$ cat src/rtl/cfg_chain_pkg.sv
// Shared types and default sizing for the configuration chain loader.
// Chain lengths, clock divider and FSM state encoding live here.
package cfg_chain_pkg;

    localparam int DEF_SIZESRSTAT = 88;
    localparam int DEF_SIZESRDYN  = 16;
    localparam int DEF_HALF       = 4;
    localparam int DEF_N          = DEF_SIZESRSTAT + DEF_SIZESRDYN;

    typedef enum logic [1:0] {
        IDLE,
        SHIFT,
        LATCH,
        FINISH
    } state_t;

    // Counter width for a 0..n-1 counter, never narrower than one bit.
    function automatic int cnt_width(input int n);
        return (n > 2) ? $clog2(n) : 1;
    endfunction

endpackage

$ cat src/rtl/cfg_sclk_gen.sv
// Chain shift-clock generator: SCLK low for HALF cycles, then high for HALF.
// Strobes mark the last cycle of the low half and of the high half.
module cfg_sclk_gen
    import cfg_chain_pkg::*;
#(
    parameter int HALF = DEF_HALF
) (
    input  logic i_clk,
    input  logic i_rst,
    input  logic i_en,
    input  logic i_quiet,
    output logic o_sclk,
    output logic o_pre_rise,
    output logic o_phase_end
);

    localparam int             HW   = cnt_width(HALF);
    localparam logic [HW-1:0]  LAST = HW'(HALF - 1);

    logic [HW-1:0] r_cnt;
    logic          r_phase;
    logic          r_sclk;
    logic          w_wrap;

    assign w_wrap      = i_en && (r_cnt == LAST);
    assign o_pre_rise  = w_wrap && !r_phase;
    assign o_phase_end = w_wrap && r_phase;
    assign o_sclk      = r_sclk;

    // The phase keeps running while quiet so the latch window has the
    // same length as a bit period, but the pin itself stays low.
    always_ff @(posedge i_clk or posedge i_rst) begin
        if (i_rst) begin
            r_cnt   <= '0;
            r_phase <= 1'b0;
            r_sclk  <= 1'b0;
        end else if (!i_en) begin
            r_cnt   <= '0;
            r_phase <= 1'b0;
            r_sclk  <= 1'b0;
        end else if (w_wrap) begin
            r_cnt   <= '0;
            r_phase <= !r_phase;
            r_sclk  <= !r_phase && !i_quiet;
        end else begin
            r_cnt   <= r_cnt + 1'b1;
        end
    end

endmodule

$ cat src/rtl/cfg_chain_loader.sv
// Serial loader for the static+dynamic configuration chain with an optional
// second pass that checks the chain's SDO stream against the written frame.
module cfg_chain_loader
    import cfg_chain_pkg::*;
#(
    parameter int SIZESRSTAT = DEF_SIZESRSTAT,
    parameter int SIZESRDYN  = DEF_SIZESRDYN,
    parameter int HALF       = DEF_HALF
) (
    input  logic                            CLK,
    input  logic                            RST,
    input  logic                            START,
    input  logic                            VERIFY,
    input  logic [SIZESRSTAT-1:0]           STATDATA,
    input  logic [SIZESRDYN-1:0]            DYNDATA,
    input  logic                            SDO,
    output logic                            SCLK,
    output logic                            SEL,
    output logic                            SDI,
    output logic                            BUSY,
    output logic                            DONE,
    output logic                            ERR,
    output logic [SIZESRSTAT+SIZESRDYN-1:0] RDBK
);

    localparam int            N        = SIZESRSTAT + SIZESRDYN;
    localparam int            BW       = cnt_width(N);
    localparam logic [BW-1:0] LAST_BIT = BW'(N - 1);

    state_t        r_state;
    logic [N-1:0]  r_frame;
    logic [N-1:0]  r_rdbk;
    logic [BW-1:0] r_bit;
    logic          r_pass;
    logic          r_verify;
    logic          r_sel;
    logic          r_sdi;
    logic          r_busy;
    logic          r_done;
    logic          r_err;

    logic          w_en;
    logic          w_quiet;
    logic          w_sclk;
    logic          w_pre_rise;
    logic          w_phase_end;

    assign w_en    = (r_state == SHIFT) || (r_state == LATCH);
    assign w_quiet = (r_state == LATCH);

    cfg_sclk_gen #(
        .HALF(HALF)
    ) u_sclk_gen (
        .i_clk      (CLK),
        .i_rst      (RST),
        .i_en       (w_en),
        .i_quiet    (w_quiet),
        .o_sclk     (w_sclk),
        .o_pre_rise (w_pre_rise),
        .o_phase_end(w_phase_end)
    );

    assign SCLK = w_sclk;
    assign SEL  = r_sel;
    assign SDI  = r_sdi;
    assign BUSY = r_busy;
    assign DONE = r_done;
    assign ERR  = r_err;
    assign RDBK = r_rdbk;

    // The frame rotates rather than shifts out, so after N bits it is back
    // in its original form and the verify pass can reuse it untouched.
    always_ff @(posedge CLK or posedge RST) begin
        if (RST) begin
            r_state  <= IDLE;
            r_frame  <= '0;
            r_rdbk   <= '0;
            r_bit    <= '0;
            r_pass   <= 1'b0;
            r_verify <= 1'b0;
            r_sel    <= 1'b0;
            r_sdi    <= 1'b0;
            r_busy   <= 1'b0;
            r_done   <= 1'b0;
            r_err    <= 1'b0;
        end else begin
            r_done <= 1'b0;
            case (r_state)
                IDLE: begin
                    if (START) begin
                        r_state  <= SHIFT;
                        r_frame  <= {STATDATA, DYNDATA};
                        r_verify <= VERIFY;
                        r_pass   <= 1'b0;
                        r_bit    <= '0;
                        r_err    <= 1'b0;
                        r_busy   <= 1'b1;
                        r_sel    <= 1'b1;
                        r_sdi    <= STATDATA[SIZESRSTAT-1];
                    end
                end

                SHIFT: begin
                    if (w_pre_rise) begin
                        r_rdbk <= {r_rdbk[N-2:0], SDO};
                        if (r_pass && (SDO != r_frame[N-1])) begin
                            r_err <= 1'b1;
                        end
                    end
                    if (w_phase_end) begin
                        r_frame <= {r_frame[N-2:0], r_frame[N-1]};
                        if (r_bit == LAST_BIT) begin
                            r_state <= LATCH;
                            r_sdi   <= 1'b0;
                        end else begin
                            r_bit <= r_bit + 1'b1;
                            r_sdi <= r_frame[N-2];
                        end
                    end
                end

                LATCH: begin
                    if (w_pre_rise) begin
                        r_sel <= 1'b0;
                    end
                    if (w_phase_end) begin
                        if (!r_pass && r_verify) begin
                            r_state <= SHIFT;
                            r_pass  <= 1'b1;
                            r_bit   <= '0;
                            r_sel   <= 1'b1;
                            r_sdi   <= r_frame[N-1];
                        end else begin
                            r_state <= FINISH;
                            r_busy  <= 1'b0;
                            r_done  <= 1'b1;
                        end
                    end
                end

                FINISH: begin
                    r_state <= IDLE;
                end

                default: begin
                    r_state <= IDLE;
                end
            endcase
        end
    end

endmodule

$ cat config.mk
export PLATFORM = ihp-sg13g2
export DESIGN_NAME = cfg_chain_loader
export DESIGN_NICKNAME = d
export VERILOG_FILES = /design/src/rtl/cfg_chain_pkg.sv /design/src/rtl/cfg_sclk_gen.sv /design/src/rtl/cfg_chain_loader.sv
export SDC_FILE = /design/constraint.sdc
export NUM_CORES = 1
export LEC_CHECK = 0
export BUFFER_PORTS_ARGS = -buffer_cell sg13g2_buf_2
export CORE_AREA = 24 24 220 223
export CTS_BUF_LIST = sg13g2_buf_4
export DETAILED_ROUTE_END_ITERATION = 12
export DIE_AREA = 0 0 244 247
export PLACE_DENSITY = 0.85
export SYNTH_ARGS = -nofsm -noshare
export SYNTH_HDL_FRONTEND = slang
export SYNTH_SLANG_ARGS = --single-unit
$ cat constraint.sdc
create_clock -name CLK -period 4.3 [get_ports CLK]
set_clock_uncertainty 0.1 [all_clocks]
set_input_delay 0.43 -clock CLK [delete_from_list [all_inputs] [get_ports CLK]]
set_output_delay 0.43 -clock CLK [all_outputs]
set_load 0.02 [all_outputs]
; ---- Yosys cells after proc, flatten, opt, wreduce, memory -nomap -nowiden
; Cells that the tools add are included.
[op_classes]
addsub = 2
mul = 0
div = 0
order_cmp = 0
eq_ne = 16
shifts = 0
muxes = 45
bitwise_logic = 0
n_reduce_logical = 24
[op_table]
columns = op, count
row1 = 104-bit two-way mux, 2
row2 = 104-bit case mux with 2 select lines, 1
row3 = 7-bit two-way mux, 5
row4 = 1-bit two-way mux, 23
row5 = 7-bit case mux with 3 select lines, 1
row6 = 4-bit AND reduction, 4
row7 = 2-bit two-way mux, 7
row8 = "2-bit inequality test, second input constant", 6
row9 = "2-bit by 1-bit inequality test with 1-bit output, second input constant", 4
row10 = 1-bit case mux with 2 select lines, 4
row11 = 2-bit case mux with 4 select lines, 1
row12 = "7-bit by 1-bit adder with 7-bit output, second input constant", 1
row13 = "7-bit equality test, second input constant", 1
row14 = "2-bit equality test, second input constant", 3
row15 = 1-bit logical AND, 6
row16 = 2-bit AND reduction, 3
row17 = 6-bit AND reduction, 1
row18 = 5-bit AND reduction, 1
row19 = 2-bit nonzero test, 2
row20 = 1-bit zero test, 3
row21 = 1-bit case mux with 3 select lines, 1
row22 = 3-bit AND reduction, 1
row23 = 3-bit nonzero test, 1
row24 = "2-bit by 1-bit adder with 2-bit output, second input constant", 1
row25 = 4 further kinds, 4
[word_totals]
ff_bits = 228
latchBits = 0
ramBits = 0
mem_bits_ro = 0
output_inout_bits = 110
memories = 0

; ---- Logic depth before layout (Yosys ltp)
; Gate-level depths: netlist of run 1.
[logic_depth]
depth_word = 8
ltp_mapped = 8
depth_no_buf = 4

; ---- By module
; A second synthesis of run 1 with hierarchy kept.
[unflattened]
hier_cells = 694
area_unflattened_um2 = 18439.6
[by_module_without_submodules]
columns = module, instances, cells_per_inst, area_per_inst_um2, seq_area_each_um2
row1 = cfg_chain_loader, 1, 676, 18107.6, 10973.5
row2 = cfg_sclk_gen, 1, 18, 332.0, 196.0

; ---- Worst setup path after synthesis of run 1
; No wires, ideal clock.
[synth_timing]
kind = in2reg
startpoint = input port START
endpoint = register r_frame[103]
arrival_ns = 1.030
required_time_ns = 4.078
path_slack_ns = 3.048
path_stages = 6
cell_sequence = nand2b_1 a21oi_2 buf_8 buf_16 buf_16 mux2_1
[synth_between]
elab_chain_cells = 2
[synth_lines]
columns = element, line
row1 = from (decl), cfg_chain_loader.sv:12  ; input logic START,
row2 = 2-bit inequality test (no source line), n/a
row3 = 3-bit AND reduction (no source line), n/a
row4 = to (signal assigned), cfg_chain_loader.sv:92  ; r_frame <= {STATDATA, DYNDATA};
row5 = to (signal assigned), cfg_chain_loader.sv:111  ; r_frame <= {r_frame[N-2:0], r_frame[N-1]};
row6 = to (decl), cfg_chain_loader.sv:31  ; logic [N-1:0] r_frame;
; Every way passes these cells.
; A chain may end at the register's enable or synchronous reset.

; ---- Worst setup path after layout of run 1
[layout_timing]
startpoint = register r_state[0]
endpoint = register r_frame[31]
[layout_between]
elab_chain_cells = 6
elab_cells_between_ends = 11
cone_classes = 4 x eq/ne / 1 x mux / 6 x reduce/logical
[layout_lines]
columns = element, line
row1 = from (decl), cfg_chain_loader.sv:30  ; state_t r_state;
row2 = from (signal assigned), cfg_chain_loader.sv:75  ; r_state <= IDLE;
row3 = from (signal assigned), cfg_chain_loader.sv:91  ; r_state <= SHIFT;
row4 = from (signal assigned), cfg_chain_loader.sv:113  ; r_state <= LATCH;
row5 = 2-bit by 1-bit equality test with 1-bit output or 2-bit equality test (tied branches), "cfg_chain_loader.sv:48, cfg_chain_loader.sv:88"
row6 = 1-bit logical OR, cfg_chain_loader.sv:48  ; assign w_en = (r_state == SHIFT) || (r_state == LATCH);
row7 = 1-bit logical AND, cfg_sclk_gen.sv:25  ; assign w_wrap = i_en && (r_cnt == LAST);
row8 = 1-bit logical AND, cfg_sclk_gen.sv:27  ; assign o_phase_end = w_wrap && r_phase;
row9 = 2-bit by 1-bit inequality test with 1-bit output (no source line), n/a
row10 = 3-bit AND reduction (no source line), n/a
; Parallel ways exist; a longest one is shown, timed or not.

==> results of run 1 <==
[state kept, by name (all words and copies together) (netlist names)]
| signal | cells |
|---|---|
| r_state | 2 |
| RDBK | 104 |
| BUSY | 1 |
| ERR | 1 |
| r_bit | 7 |
| r_frame | 104 |
| r_pass | 1 |
| r_verify | 1 |
| u_sclk_gen.o_sclk | 1 |
| SDI | 1 |
| u_sclk_gen.r_phase | 1 |
| SEL | 1 |
| DONE | 1 |
| u_sclk_gen.r_cnt | 2 |
[cell type report]
cell class                      count  area, um^2
Timing Repair Buffer              307        2630
Clock buffer                       49         711
Multi-Input combinational cell    405        6620
Clock inverter                     20         114
Fill cell                        1888       16500
Inverter                            8        45.4
Sequential cell                   228       11200
[routing by layer]
layer | wire (um) | vias up | track usage [%]
Metal1 | - | 3293 | -
Metal2 | 17000 | 2833 | 16.6
Metal3 | 16400 | 41 | 12.7
Metal4 | 210 | 0 | 0
Metal5 | 0 | - | 0
[worst max-delay path by stage]
stage | cells past startpoint | startpoint | to | slack, ns
after floorplan | 1 | RST | BUSY$_DFFE_PP0P_ | 1.61
after detailed placement | 8 | START | r_frame[61]$_DFFE_PP0P_ | 2.08
after global routing | 8 | r_state[0]$_DFFE_PP0P_ | RDBK[51]$_DFFE_PP0P_ | 2.00
final | 9 | r_state[0]$_DFFE_PP0P_ | r_frame[31]$_DFFE_PP0P_ | 2.15
after CTS | 9 | r_state[0]$_DFFE_PP0P_ | r_frame[31]$_DFFE_PP0P_ | 2.17
after global placement | 8 | START | r_frame[8]$_DFFE_PP0P_ | 2.16
[report_power, final]
part / switching [mW] / internal (mW)
logic: 0.724 / 1.20
registers: 0.216 / 3.64
clock network: 0.480 / 0.434
[per-stage QoR]
| stage | instances | hold WS [ns] | cell area, um^2 |
|---|---|---|---|
| after floorplan | 690 | 0.195 | 18900 |
| after global placement | 948 | 0.198 | 20500 |
| after detailed placement | 948 | 0.199 | 20500 |
| after CTS | 1017 | 0.143 | 21300 |
| after global routing | 1017 | 0.114 | 21300 |
| final | 1017 | 0.170 | 21300 |
[critical path, stage by stage, from the launching register on]
cell      delay (ns)
dfrbpq_1        0.23
buf_1           0.15
nand2b_1        0.12
buf_1           0.22
buf_1           0.21
buf_1           0.23
buf_1           0.21
buf_1           0.22
mux2_1          0.21
mux2_1          0.12
[kinds of logic after synthesis]
| group | share of synthesized area (%) |
|---|---|
| simple gates | 2.69 |
| flops | 59.2 |
| buf+inv | 5.74 |
| compound gates | 1.95 |
| mux | 30.3 |
| xor+xnor | 0.154 |
[synth_stat cells]
cell type	n	area [um^2]
or2_1	2	18.1
nand3_1	9	81.6
nor2b_1	4	36.3
buf_16	7	318
nor2_2	1	10.9
buf_4	10	145
nor2_1	8	58.1
xnor2_1	1	14.5
nor3_1	5	45.4
buf_8	20	472
or4_1	1	14.5
buf_2	10	90.7
and4_1	1	14.5
nand2b_1	8	72.6
a22oi_1	4	43.4
nor4_1	1	10.9
o21ai_1	10	90.7
nand2_2	1	10.9
a221oi_1	4	58.1
mux2_1	315	5720
buf_1	2	14.5
and3_1	3	38.1
dfrbpq_1	228	11200
a21o_1	7	88.9
nand2_1	2	14.5
and2_1	3	27.2
a21oi_2	1	14.5
a21oi_1	8	72.6
xor2_1	1	14.5
nand4_1	5	54.4
inv_1	8	43.5
==> out/results.txt, run 1 <==
status: finished clean
Crit path required time: 4.45 ns
chip width: 244 um
CORE AREA: 37800 um^2
CTS Buf Count: 47
crit end category: flop
minimum clock period: 2.15 ns
n_taps: 0
first-pass GRT wire length: 50400 um
Post-CTS Resized: 0
Worst slew margin: 86.2%
Port-buffer cells: 218
max-fanout violation count: 0
TritonCTS clock tree: done
Syn Area/Cell: 27.4 um^2
net count after synthesis: 799
drt total wl: 33600 um
clk buf depth: 3
Tot Pwr: 6.69 mW
H-Tree Depth: 3
CP max FO: 8
Routed WL per cell: 33.0 um
PD cells: 314 nW/um^2
die area: 60300 um^2
min-delay worst type: input pin to flop
Detailed Place HPWL: 26400 um
Hold EP: r_verify$_DFFE_PP0P_
Unique masters post-synth: 31
Final setup viols: 0
commonest non-fill, non-tap cell in the layout: mux2_1
GR Overflow Total: 0
clock root buffer: buf_4
Arr. time, crit path: 2.30 ns
Worst R2R End: r_frame[31]$_DFFE_PP0P_
DRC: 0
crit start category: flop
Cells after Synth: 690
clock slew at reported path FFs: 0.04 ns
final hold violation count: 0
RSZ-0062 raised after global routing: no
Post-Place Setup Slack: 2.08 ns
fmax: 466 MHz
area grow syn2layout: 12.8%
VDD IR max: 2420 uV
Rows: 51
Final Core Density: 56.4%
NumNets Final: 1106
post-route ant nets: 0
vias in the first global route: 6988
MaxCap Viol Count: 0
postcts setup bufs: 0
Reg2Reg Setup Slack: 2.15 ns
worst hold stages: 2
final worst setup slack: 2.15 ns
largest net degree at the start of global routing: 9
Die Y: 247 um
CP Class: flop to flop
share of post-route cells with drive strength above 1: 27.0%
yosys warns: 1
number of clock sinks: 228
drt via density: 6.06
Ant. Diodes: 0
hold path startpoint: VERIFY
IO Pins: 219
most frequent cells in the layout: 315 x mux2_1, 228 x dfrbpq_1, 219 x buf_2
leakage power: 1170 nW
Slew Limit Fails: 0
Cell Area, Synth: 18900 um^2
vias: 6167
worst skew pair latency: 0.37 ns
initial core utilization: 50.0%
measured slew at the worst slew-check pin: 0.345 ns
Final period util: 49.9%
initial antenna violation count: 0
#FFs+latches synth: 228
Reg2Reg Depth: 9
placer congestion estimate: 0.549
worst r2r src: r_state[0]$_DFFE_PP0P_
post-route setup TNS: 0 ns
cts hold-fix bufs: 0
total global-route track usage: 7.23%
Pre-antenna DRT Iters: 4
post-synthesis sequential area ratio: 59.2%
DR iter-0 viols: 262
Note: power is estimated with default switching activity, not from simulation.
==> run 2, diff against run 1 <==
--- a/config.mk
+++ b/config.mk
@@ -5,12 +5,13 @@
 export SDC_FILE = /design/constraint.sdc
 export NUM_CORES = 1
 export LEC_CHECK = 0
+export ABC_AREA = 1
 export BUFFER_PORTS_ARGS = -buffer_cell sg13g2_buf_2
-export CORE_AREA = 24 24 220 223
+export CORE_AREA = 24 24 221 224
 export CTS_BUF_LIST = sg13g2_buf_4
 export DETAILED_ROUTE_END_ITERATION = 12
-export DIE_AREA = 0 0 244 247
-export PLACE_DENSITY = 0.85
+export DIE_AREA = 0 0 245 248
+export PLACE_DENSITY = 0.82
 export SYNTH_ARGS = -nofsm -noshare
 export SYNTH_HDL_FRONTEND = slang
 export SYNTH_SLANG_ARGS = --single-unit
==> constraint.sdc (replaced) <==
create_clock -name CLK -period 2.1 [get_ports CLK]
set_clock_uncertainty 0.1 [all_clocks]
set_input_delay 0.21 -clock CLK [delete_from_list [all_inputs] [get_ports CLK]]
set_output_delay 0.21 -clock CLK [all_outputs]
set_load 0.02 [all_outputs]
==> run 2 against run 1 <==
Against the previous run: power up 96%; fmax up 29%; utilization up 4.2 points; hold slack worse by 0.15 ns; critical path type unchanged; largest cell class unchanged.
==> out/results.txt, run 2 <==
status: finished clean (unchanged)
leakage power: 1120 nW (was 1170 nW)
Final period util: 79.5% (was 49.9%)
clock root buffer: buf_4 (unchanged)
post-route setup TNS: 0 ns (unchanged)
Unique masters post-synth: 26 (was 31)
post-synthesis simple-gate area fraction: 11.5% (was 2.69%)
Tot Pwr: 13.1 mW (was 6.69 mW)
worst skew pair latency: 0.37 ns (about the same)
measured slew at the worst slew-check pin: 0.290 ns (was 0.345 ns)
Rows: 52 (was 51)
count leader, synth: dfrbpq_1 (was mux2_1)
max-fanout violation count: 0 (unchanged)
number of clock sinks: 228 (unchanged)
Synth area leader: dfrbpq_1 (unchanged)
Slew Limit Fails: 0 (unchanged)
Post-Place Setup Slack: 0.482 ns (was 2.08 ns)
minimum clock period: 1.67 ns (was 2.15 ns)
Metal3 wire len: 15200 um (was 16400 um)
placer congestion estimate: 0.538 (was 0.549)
VDD IR max: 7830 uV (was 2420 uV)
CORE AREA: 38700 um^2 (was 37800 um^2)
CP max FO: 8 (unchanged)
n_taps: 0 (unchanged)
yosys warns: 1 (unchanged)
chip width: 245 um (was 244 um)
Pre-antenna DRT Iters: 4 (unchanged)
vias in the first global route: 8351 (was 6988)
crit start category: flop (unchanged)
commonest non-fill, non-tap cell in the layout: dfrbpq_1 (was mux2_1)
IO Pins: 219 (unchanged)
postcts setup bufs: 0 (unchanged)
clk buf depth: 3 (unchanged)
final worst setup slack: 0.432 ns (was 2.15 ns)
DRC: 0 (unchanged)
die area: 60800 um^2 (was 60300 um^2)
post-route ant nets: 0 (unchanged)
vias: 8300 (was 6167)
PD cells: 561 nW/um^2 (was 314 nW/um^2)
Cell Area, Synth: 19000 um^2 (was 18900 um^2)
Reg2Reg Depth: 10 (was 9)
xor/xnor share of the synthesized area: 0.152% (was 0.154%)
share of post-route cells with drive strength above 1: 21.2% (was 27.0%)
DR iter-0 viols: 509 (was 262)
wl on Metal2: 21700 um (was 17000 um)
Die Y: 248 um (was 247 um)
Routed WL per cell: 25.4 um (was 33.0 um)
RSZ-0062 raised after global routing: no (unchanged)
drt total wl: 37800 um (was 33600 um)
fmax: 599 MHz (was 466 MHz)
area fraction of the dominant cell type after synthesis: 58.6% (was 59.2%)
MaxCap Viol Count: 0 (unchanged)
area grow syn2layout: 22.9% (was 12.8%)
crit end category: flop (unchanged)
clock slew at reported path FFs: 0.05 ns (was 0.04 ns)
largest net degree at the start of global routing: 9 (unchanged)
number of fill cells in the layout: 1893 (was 1888)
most frequent cells in the layout: 228 x dfrbpq_1, 221 x buf_2, 217 x nand2_1 (was 315 x mux2_1, 228 x dfrbpq_1, 219 x buf_2)
Port-buffer cells: 218 (unchanged)
multi-input logic area: 6120 um^2 (was 6620 um^2)
CP Class: flop to flop (unchanged)
Worst slew margin: 88.4% (was 86.2%)
Cells after Synth: 1023 (was 690)
WHS: 0.0178 ns (was 0.170 ns)
Arr. time, crit path: 1.80 ns (was 2.30 ns)
Final setup viols: 0 (unchanged)
Crit path required time: 2.24 ns (was 4.45 ns)
highest routed layer: Metal4 (unchanged)
sequential cell area: 11200 um^2 (unchanged)
post-synthesis mux area share: 9.72% (was 30.3%)
first-pass GRT wire length: 58100 um (was 50400 um)
post-synthesis sequential area ratio: 58.6% (was 59.2%)
Syn Area/Cell: 18.6 um^2 (was 27.4 um^2)
dominant cells by area after synthesis: dfrbpq_1 59%, o21ai_1 10%, mux2_1 9.7%, nand2_1 8.3%, inv_1 3.4% (was dfrbpq_1 59%, mux2_1 30%, buf_8 2.5%, buf_16 1.7%, buf_4 0.77%)
drt via density: 5.58 (was 6.06)
top cells by count, synth: 228 x dfrbpq_1, 217 x nand2_1, 215 x o21ai_1 (was 315 x mux2_1, 228 x dfrbpq_1, 20 x buf_8)
CTS Buf Count: 49 (was 47)
H-Tree Depth: 3 (unchanged)
Final Core Density: 60.5% (was 56.4%)
WL Metal4: 962 um (was 210 um)
net count after synthesis: 1132 (was 799)
GR Overflow Total: 0 (unchanged)
Detailed Place HPWL: 27700 um (was 26400 um)
Ant. Diodes: 0 (unchanged)
final hold violation count: 0 (unchanged)
min-delay worst type: input pin to flop (unchanged)
#FFs+latches synth: 228 (unchanged)
total global-route track usage: 8.01% (was 7.23%)
Compound-Gate Fraction of Synth Area: 10.8% (was 1.95%)
ys flop type: dfrbpq_1 (unchanged)
TritonCTS clock tree: done (unchanged)
NumNets Final: 1576 (was 1106)
largest family of logic cells by synthesized area: simple AND/OR/NAND/NOR gates (was multiplexers)
initial antenna violation count: 0 (unchanged)
worst hold stages: 5 (was 2)
initial core utilization: 49.2% (was 50.0%)
-- run 2: critical path, stage by stage (launching register included) --
cell and delay, ns:
dfrbpq_1 0.25, inv_4 0.05, nand2_2 0.08, buf_1 0.16, buf_1 0.21, buf_1 0.16
buf_1 0.18, nand2_1 0.11, o21ai_1 0.08, nand2_1 0.08, o21ai_1 0.06
-- run 2: area by class of cell --
type                       count  share of cell area [%]
multi-input combinational    611                    26.1
timing repair buffer         453                    19.5
sequential                   228                    47.7
clock inverter                23                   0.651
clock buffer                  49                    3.04
inverter                     124                    2.98
-- run 2: what timing repair did --
item / 4_1_cts / 5_1_grt
hold endpoints to repair: 88 / 9
resized for setup: 0 / 0
hold buffers: 85 / 8
-- run 2: power by group --
group	total (mW)	switching [mW]	internal [mW]
sequential	7.54	0.231	7.31
combinational	3.64	2.23	1.41
clock	1.95	1.05	0.907
-- run 2: metal layers --
| metal | global-route usage, % | up-vias |
|---|---|---|
| Metal1 | - | 4414 |
| Metal2 | 21.8 | 3725 |
| Metal3 | 11.3 | 161 |
| Metal4 | 0.121 | 0 |
| Metal5 | 0 | - |
-- run 2: final timing paths --
| path | startpoint | slack (ns) | to |
|---|---|---|---|
| worst max-delay path | r_state[1]$_DFFE_PP0P_ | 0.43 | r_frame[94]$_DFFE_PP0P_ |
| worst min-delay path | STATDATA[59] | 0.02 | r_frame[75]$_DFFE_PP0P_ |
| worst max register to register | r_state[1]$_DFFE_PP0P_ | 0.43 | r_frame[94]$_DFFE_PP0P_ |
| worst min register to register | SEL$_DFFE_PP0P_ | 0.20 | SEL$_DFFE_PP0P_ |
| max in group asynchronous | RST | 0.77 | r_frame[46]$_DFFE_PP0P_ |
| min in group asynchronous | RST | 0.40 | u_sclk_gen.r_phase$_DFFE_PP0P_ |
-- run 2: cells by family after synthesis --
group	after synthesis
and+or+nand+nor	280
AOI/OAI and AO/OA	227
xor gates and xnor gates	2
buffers and inverters	184
muxes	102
DFF	228
-- run 2: through the flow --
step / cells / instance area [um^2]
global route: 1488 / 23400
floorplan: 1023 / 19100
global placement: 1323 / 21000
CTS: 1480 / 23300
detailed placement: 1323 / 21000
finish: 1488 / 23400
==> run 3, diff against run 2 <==
--- a/config.mk
+++ b/config.mk
@@ -11,7 +11,7 @@
 export CTS_BUF_LIST = sg13g2_buf_4
 export DETAILED_ROUTE_END_ITERATION = 12
 export DIE_AREA = 0 0 245 248
-export PLACE_DENSITY = 0.82
+export PLACE_DENSITY = 0.85
 export SYNTH_ARGS = -nofsm -noshare
 export SYNTH_HDL_FRONTEND = slang
 export SYNTH_SLANG_ARGS = --single-unit
==> constraint.sdc (replaced) <==
create_clock -name CLK -period 1.36 [get_ports CLK]
set_clock_uncertainty 0.1 [all_clocks]
set_input_delay 0.136 -clock CLK [delete_from_list [all_inputs] [get_ports CLK]]
set_output_delay 0.136 -clock CLK [all_outputs]
set_load 0.02 [all_outputs]
==> run 3 against run 2 <==
Against the previous run: sequential power up 55%; highest routed layer unchanged; sequential share of layout area is 1.6 points lower; design area rose by 3.6%; routed wire length is 7.5% higher; power increased by 60%.
==> out/results.txt, run 3 (synthesized netlist as in run 2, its figures left out) <==
vias in the first global route: 8886 (was 8351)
number of fill cells in the layout: 1792 (was 1893)
area grow syn2layout: 27.4% (was 22.9%)
worst hold stages: 1 (was 5)
multi-input logic area: 6130 um^2 (was 6120 um^2)
initial core utilization: 49.2% (unchanged)
max-fanout violation count: 0 (unchanged)
Routed WL per cell: 26.7 um (was 25.4 um)
Clock power frac: 14.3% (was 14.9%)
clock root buffer: buf_4 (unchanged)
final hold violation count: 0 (unchanged)
DR iter-0 viols: 670 (was 509)
VDD IR max: 9990 uV (was 7830 uV)
TritonCTS clock tree: done (unchanged)
most frequent cells in the layout: 268 x buf_2, 224 x dfrbpq_1, 216 x nand2_1 (was 228 x dfrbpq_1, 221 x buf_2, 217 x nand2_1)
GR Overflow Total: 0 (unchanged)
Reg2Reg Depth: 9 (was 10)
placer congestion estimate: 0.553 (was 0.538)
drt total wl: 40600 um (was 37800 um)
IO Pins: 219 (unchanged)
RSZ-0062 raised after global routing: yes (was no)
CP Class: flop to flop (unchanged)
Detailed Place HPWL: 28000 um (was 27700 um)
initial antenna violation count: 0 (unchanged)
status: finished clean (unchanged)
Arr. time, crit path: 1.45 ns (was 1.80 ns)
largest net degree at the start of global routing: 9 (unchanged)
MaxCap Viol Count: 0 (unchanged)
DRC: 0 (unchanged)
n_taps: 0 (unchanged)
Worst slew margin: 90.5% (was 88.4%)
PD cells: 868 nW/um^2 (was 561 nW/um^2)
crit end category: flop (unchanged)
clock slew at reported path FFs: 0.05 ns (about the same)
die area: 60800 um^2 (unchanged)
Final setup viols: 0 (unchanged)
first-pass GRT wire length: 61600 um (was 58100 um)
chip width: 245 um (unchanged)
worst skew pair latency: 0.38 ns (was 0.37 ns)
clk buf depth: 3 (unchanged)
drt via density: 5.70 (was 5.58)
fmax: 760 MHz (was 599 MHz)
post-route ant nets: 0 (unchanged)
H-Tree Depth: 3 (unchanged)
Tot Pwr: 21.1 mW (was 13.1 mW)
vias: 8684 (was 8300)
minimum clock period: 1.32 ns (was 1.67 ns)
sequential cell area: 11200 um^2 (about the same)
most used routing layer in global routing: Metal2 (unchanged)
internal power: 15.5 mW (was 9.63 mW)
Seq pwr share: 55.3% (was 57.4%)
CORE AREA: 38700 um^2 (unchanged)
share of post-route cells with drive strength above 1: 25.7% (was 21.2%)
Metal2 usage: 23.0% (was 21.8%)
grt Metal4 use: 0.326% (was 0.121%)
Gate power share: 30.4% (was 27.7%)
Crit path required time: 1.49 ns (was 2.24 ns)
commonest non-fill, non-tap cell in the layout: buf_2 (was dfrbpq_1)
leakage power: 1100 nW (was 1120 nW)
Pre-antenna DRT Iters: 4 (unchanged)
Crit. Startpoint: r_state[1]$_DFFE_PP0P_ (unchanged)
Metal3 Usage GRT: 12.3% (was 11.3%)
Worst R2R End: r_frame[3]$_DFFE_PP0P_ (was r_frame[94]$_DFFE_PP0P_)
min-delay worst type: flop to flop (was input pin to flop)
Port-buffer cells: 218 (unchanged)
Post-Place Setup Slack: -0.0640 ns (was 0.482 ns)
NumNets Final: 1611 (was 1576)
number of clock sinks: 228 (unchanged)
crit path to: r_frame[3]$_DFFE_PP0P_ (was r_frame[94]$_DFFE_PP0P_)
worst r2r src: r_state[1]$_DFFE_PP0P_ (unchanged)
total global-route track usage: 8.60% (was 8.01%)
Final period util: 96.8% (was 79.5%)
measured slew at the worst slew-check pin: 0.239 ns (was 0.290 ns)
Ant. Diodes: 0 (unchanged)
Die Y: 248 um (unchanged)
CTS Buf Count: 48 (was 49)
switching pwr: 5.59 mW (was 3.51 mW)
Rows: 52 (unchanged)
final worst setup slack: 0.0441 ns (was 0.432 ns)
CP max FO: 8 (unchanged)
Reg2Reg Setup Slack: 0.04 ns (was 0.43 ns)
crit start category: flop (unchanged)
Sw Share: 26.5% (was 26.7%)
Slew Limit Fails: 0 (unchanged)
[run 3: cell count changes in the layout (fill, tap and decap cells not counted), sizes merged]
cell | previous run | this run
buf | 409 | 430
dlygate4sd3 | 93 | 108
[run 3: cell type report]
class	count	share of cell area, %
Sequential cell	228	46.1
Clock inverter	23	0.606
Inverter	124	2.91
Timing Repair Buffer	489	22.2
Clock buffer	49	2.93
Multi-Input combinational cell	611	25.3
[run 3: layer usage]
metal | vias up | part of all wire [%] | routed length, um
Metal1 | 4484 | - | -
Metal2 | 3958 | 56 | 22800
Metal3 | 242 | 40 | 16200
Metal4 | 0 | 4.0 | 1630
Metal5 | - | 0 | 0
[run 3: what timing repair did]
| action | CTS | global route |
|---|---|---|
| setup buffers | 1 | 8 |
| hold buffers | 108 | 0 |
| pin swaps | 1 | 3 |
| setup endpoints to repair | 14 | 90 |
| resized for setup | 5 | 39 |
| hold endpoints to repair | 114 | 0 |
[run 3: metrics by stage]
step                      area, um^2  utilization, %  instances  hold slack [ns]  setup TNS (ns)
after CTS                      24100            62.2       1516            0.208               0
final                          24300            62.7       1524            0.184               0
after global placement         21400            55.3       1333            0.183               0
after detailed placement       21400            55.4       1335            0.192          -0.605
after floorplan                19100               -       1023            0.135               0
after global routing           24300            62.7       1524            0.193          -0.155
[run 3: critical path, stage by stage, from the launching register on]
cell      delay [ns]
dfrbpq_2        0.22
inv_4           0.04
nand2_2         0.07
o21ai_1         0.17
buf_8           0.13
buf_1           0.12
buf_8           0.10
buf_2           0.12
nand2_1         0.07
o21ai_1         0.04
[run 3: worst min path at each step]
| stage | startpoint | endpoint | slack, ns |
|---|---|---|---|
| 2_1_floorplan | VERIFY | r_verify$_DFFE_PP0P_ | 0.14 |
| 3_3_place_gp | u_sclk_gen.r_cnt[0]$_DFF_PP0_ | u_sclk_gen.r_cnt[0]$_DFF_PP0_ | 0.18 |
| 3_5_place_dp | RDBK[103]$_DFFE_PP0P_ | RDBK[103]$_DFFE_PP0P_ | 0.19 |
| 4_1_cts | RDBK[103]$_DFFE_PP0P_ | RDBK[103]$_DFFE_PP0P_ | 0.21 |
| 5_1_grt | u_sclk_gen.r_cnt[0]$_DFF_PP0_ | u_sclk_gen.r_cnt[0]$_DFF_PP0_ | 0.19 |
| 6_report | u_sclk_gen.r_cnt[0]$_DFF_PP0_ | u_sclk_gen.r_cnt[0]$_DFF_PP0_ | 0.18 |
[run 3: power groups by stage]
| stage | Sequential, mW | Combinational, mW | Clock [mW] |
|---|---|---|---|
| global placement | 11.7 | 5.55 | 0 |
| finish | 11.7 | 6.40 | 3.01 |
| floorplan | 11.7 | 4.63 | 0 |
| global route | 11.7 | 7.07 | 3.33 |
| detailed placement | 11.8 | 5.75 | 0 |
| CTS | 11.6 | 6.00 | 3.05 |
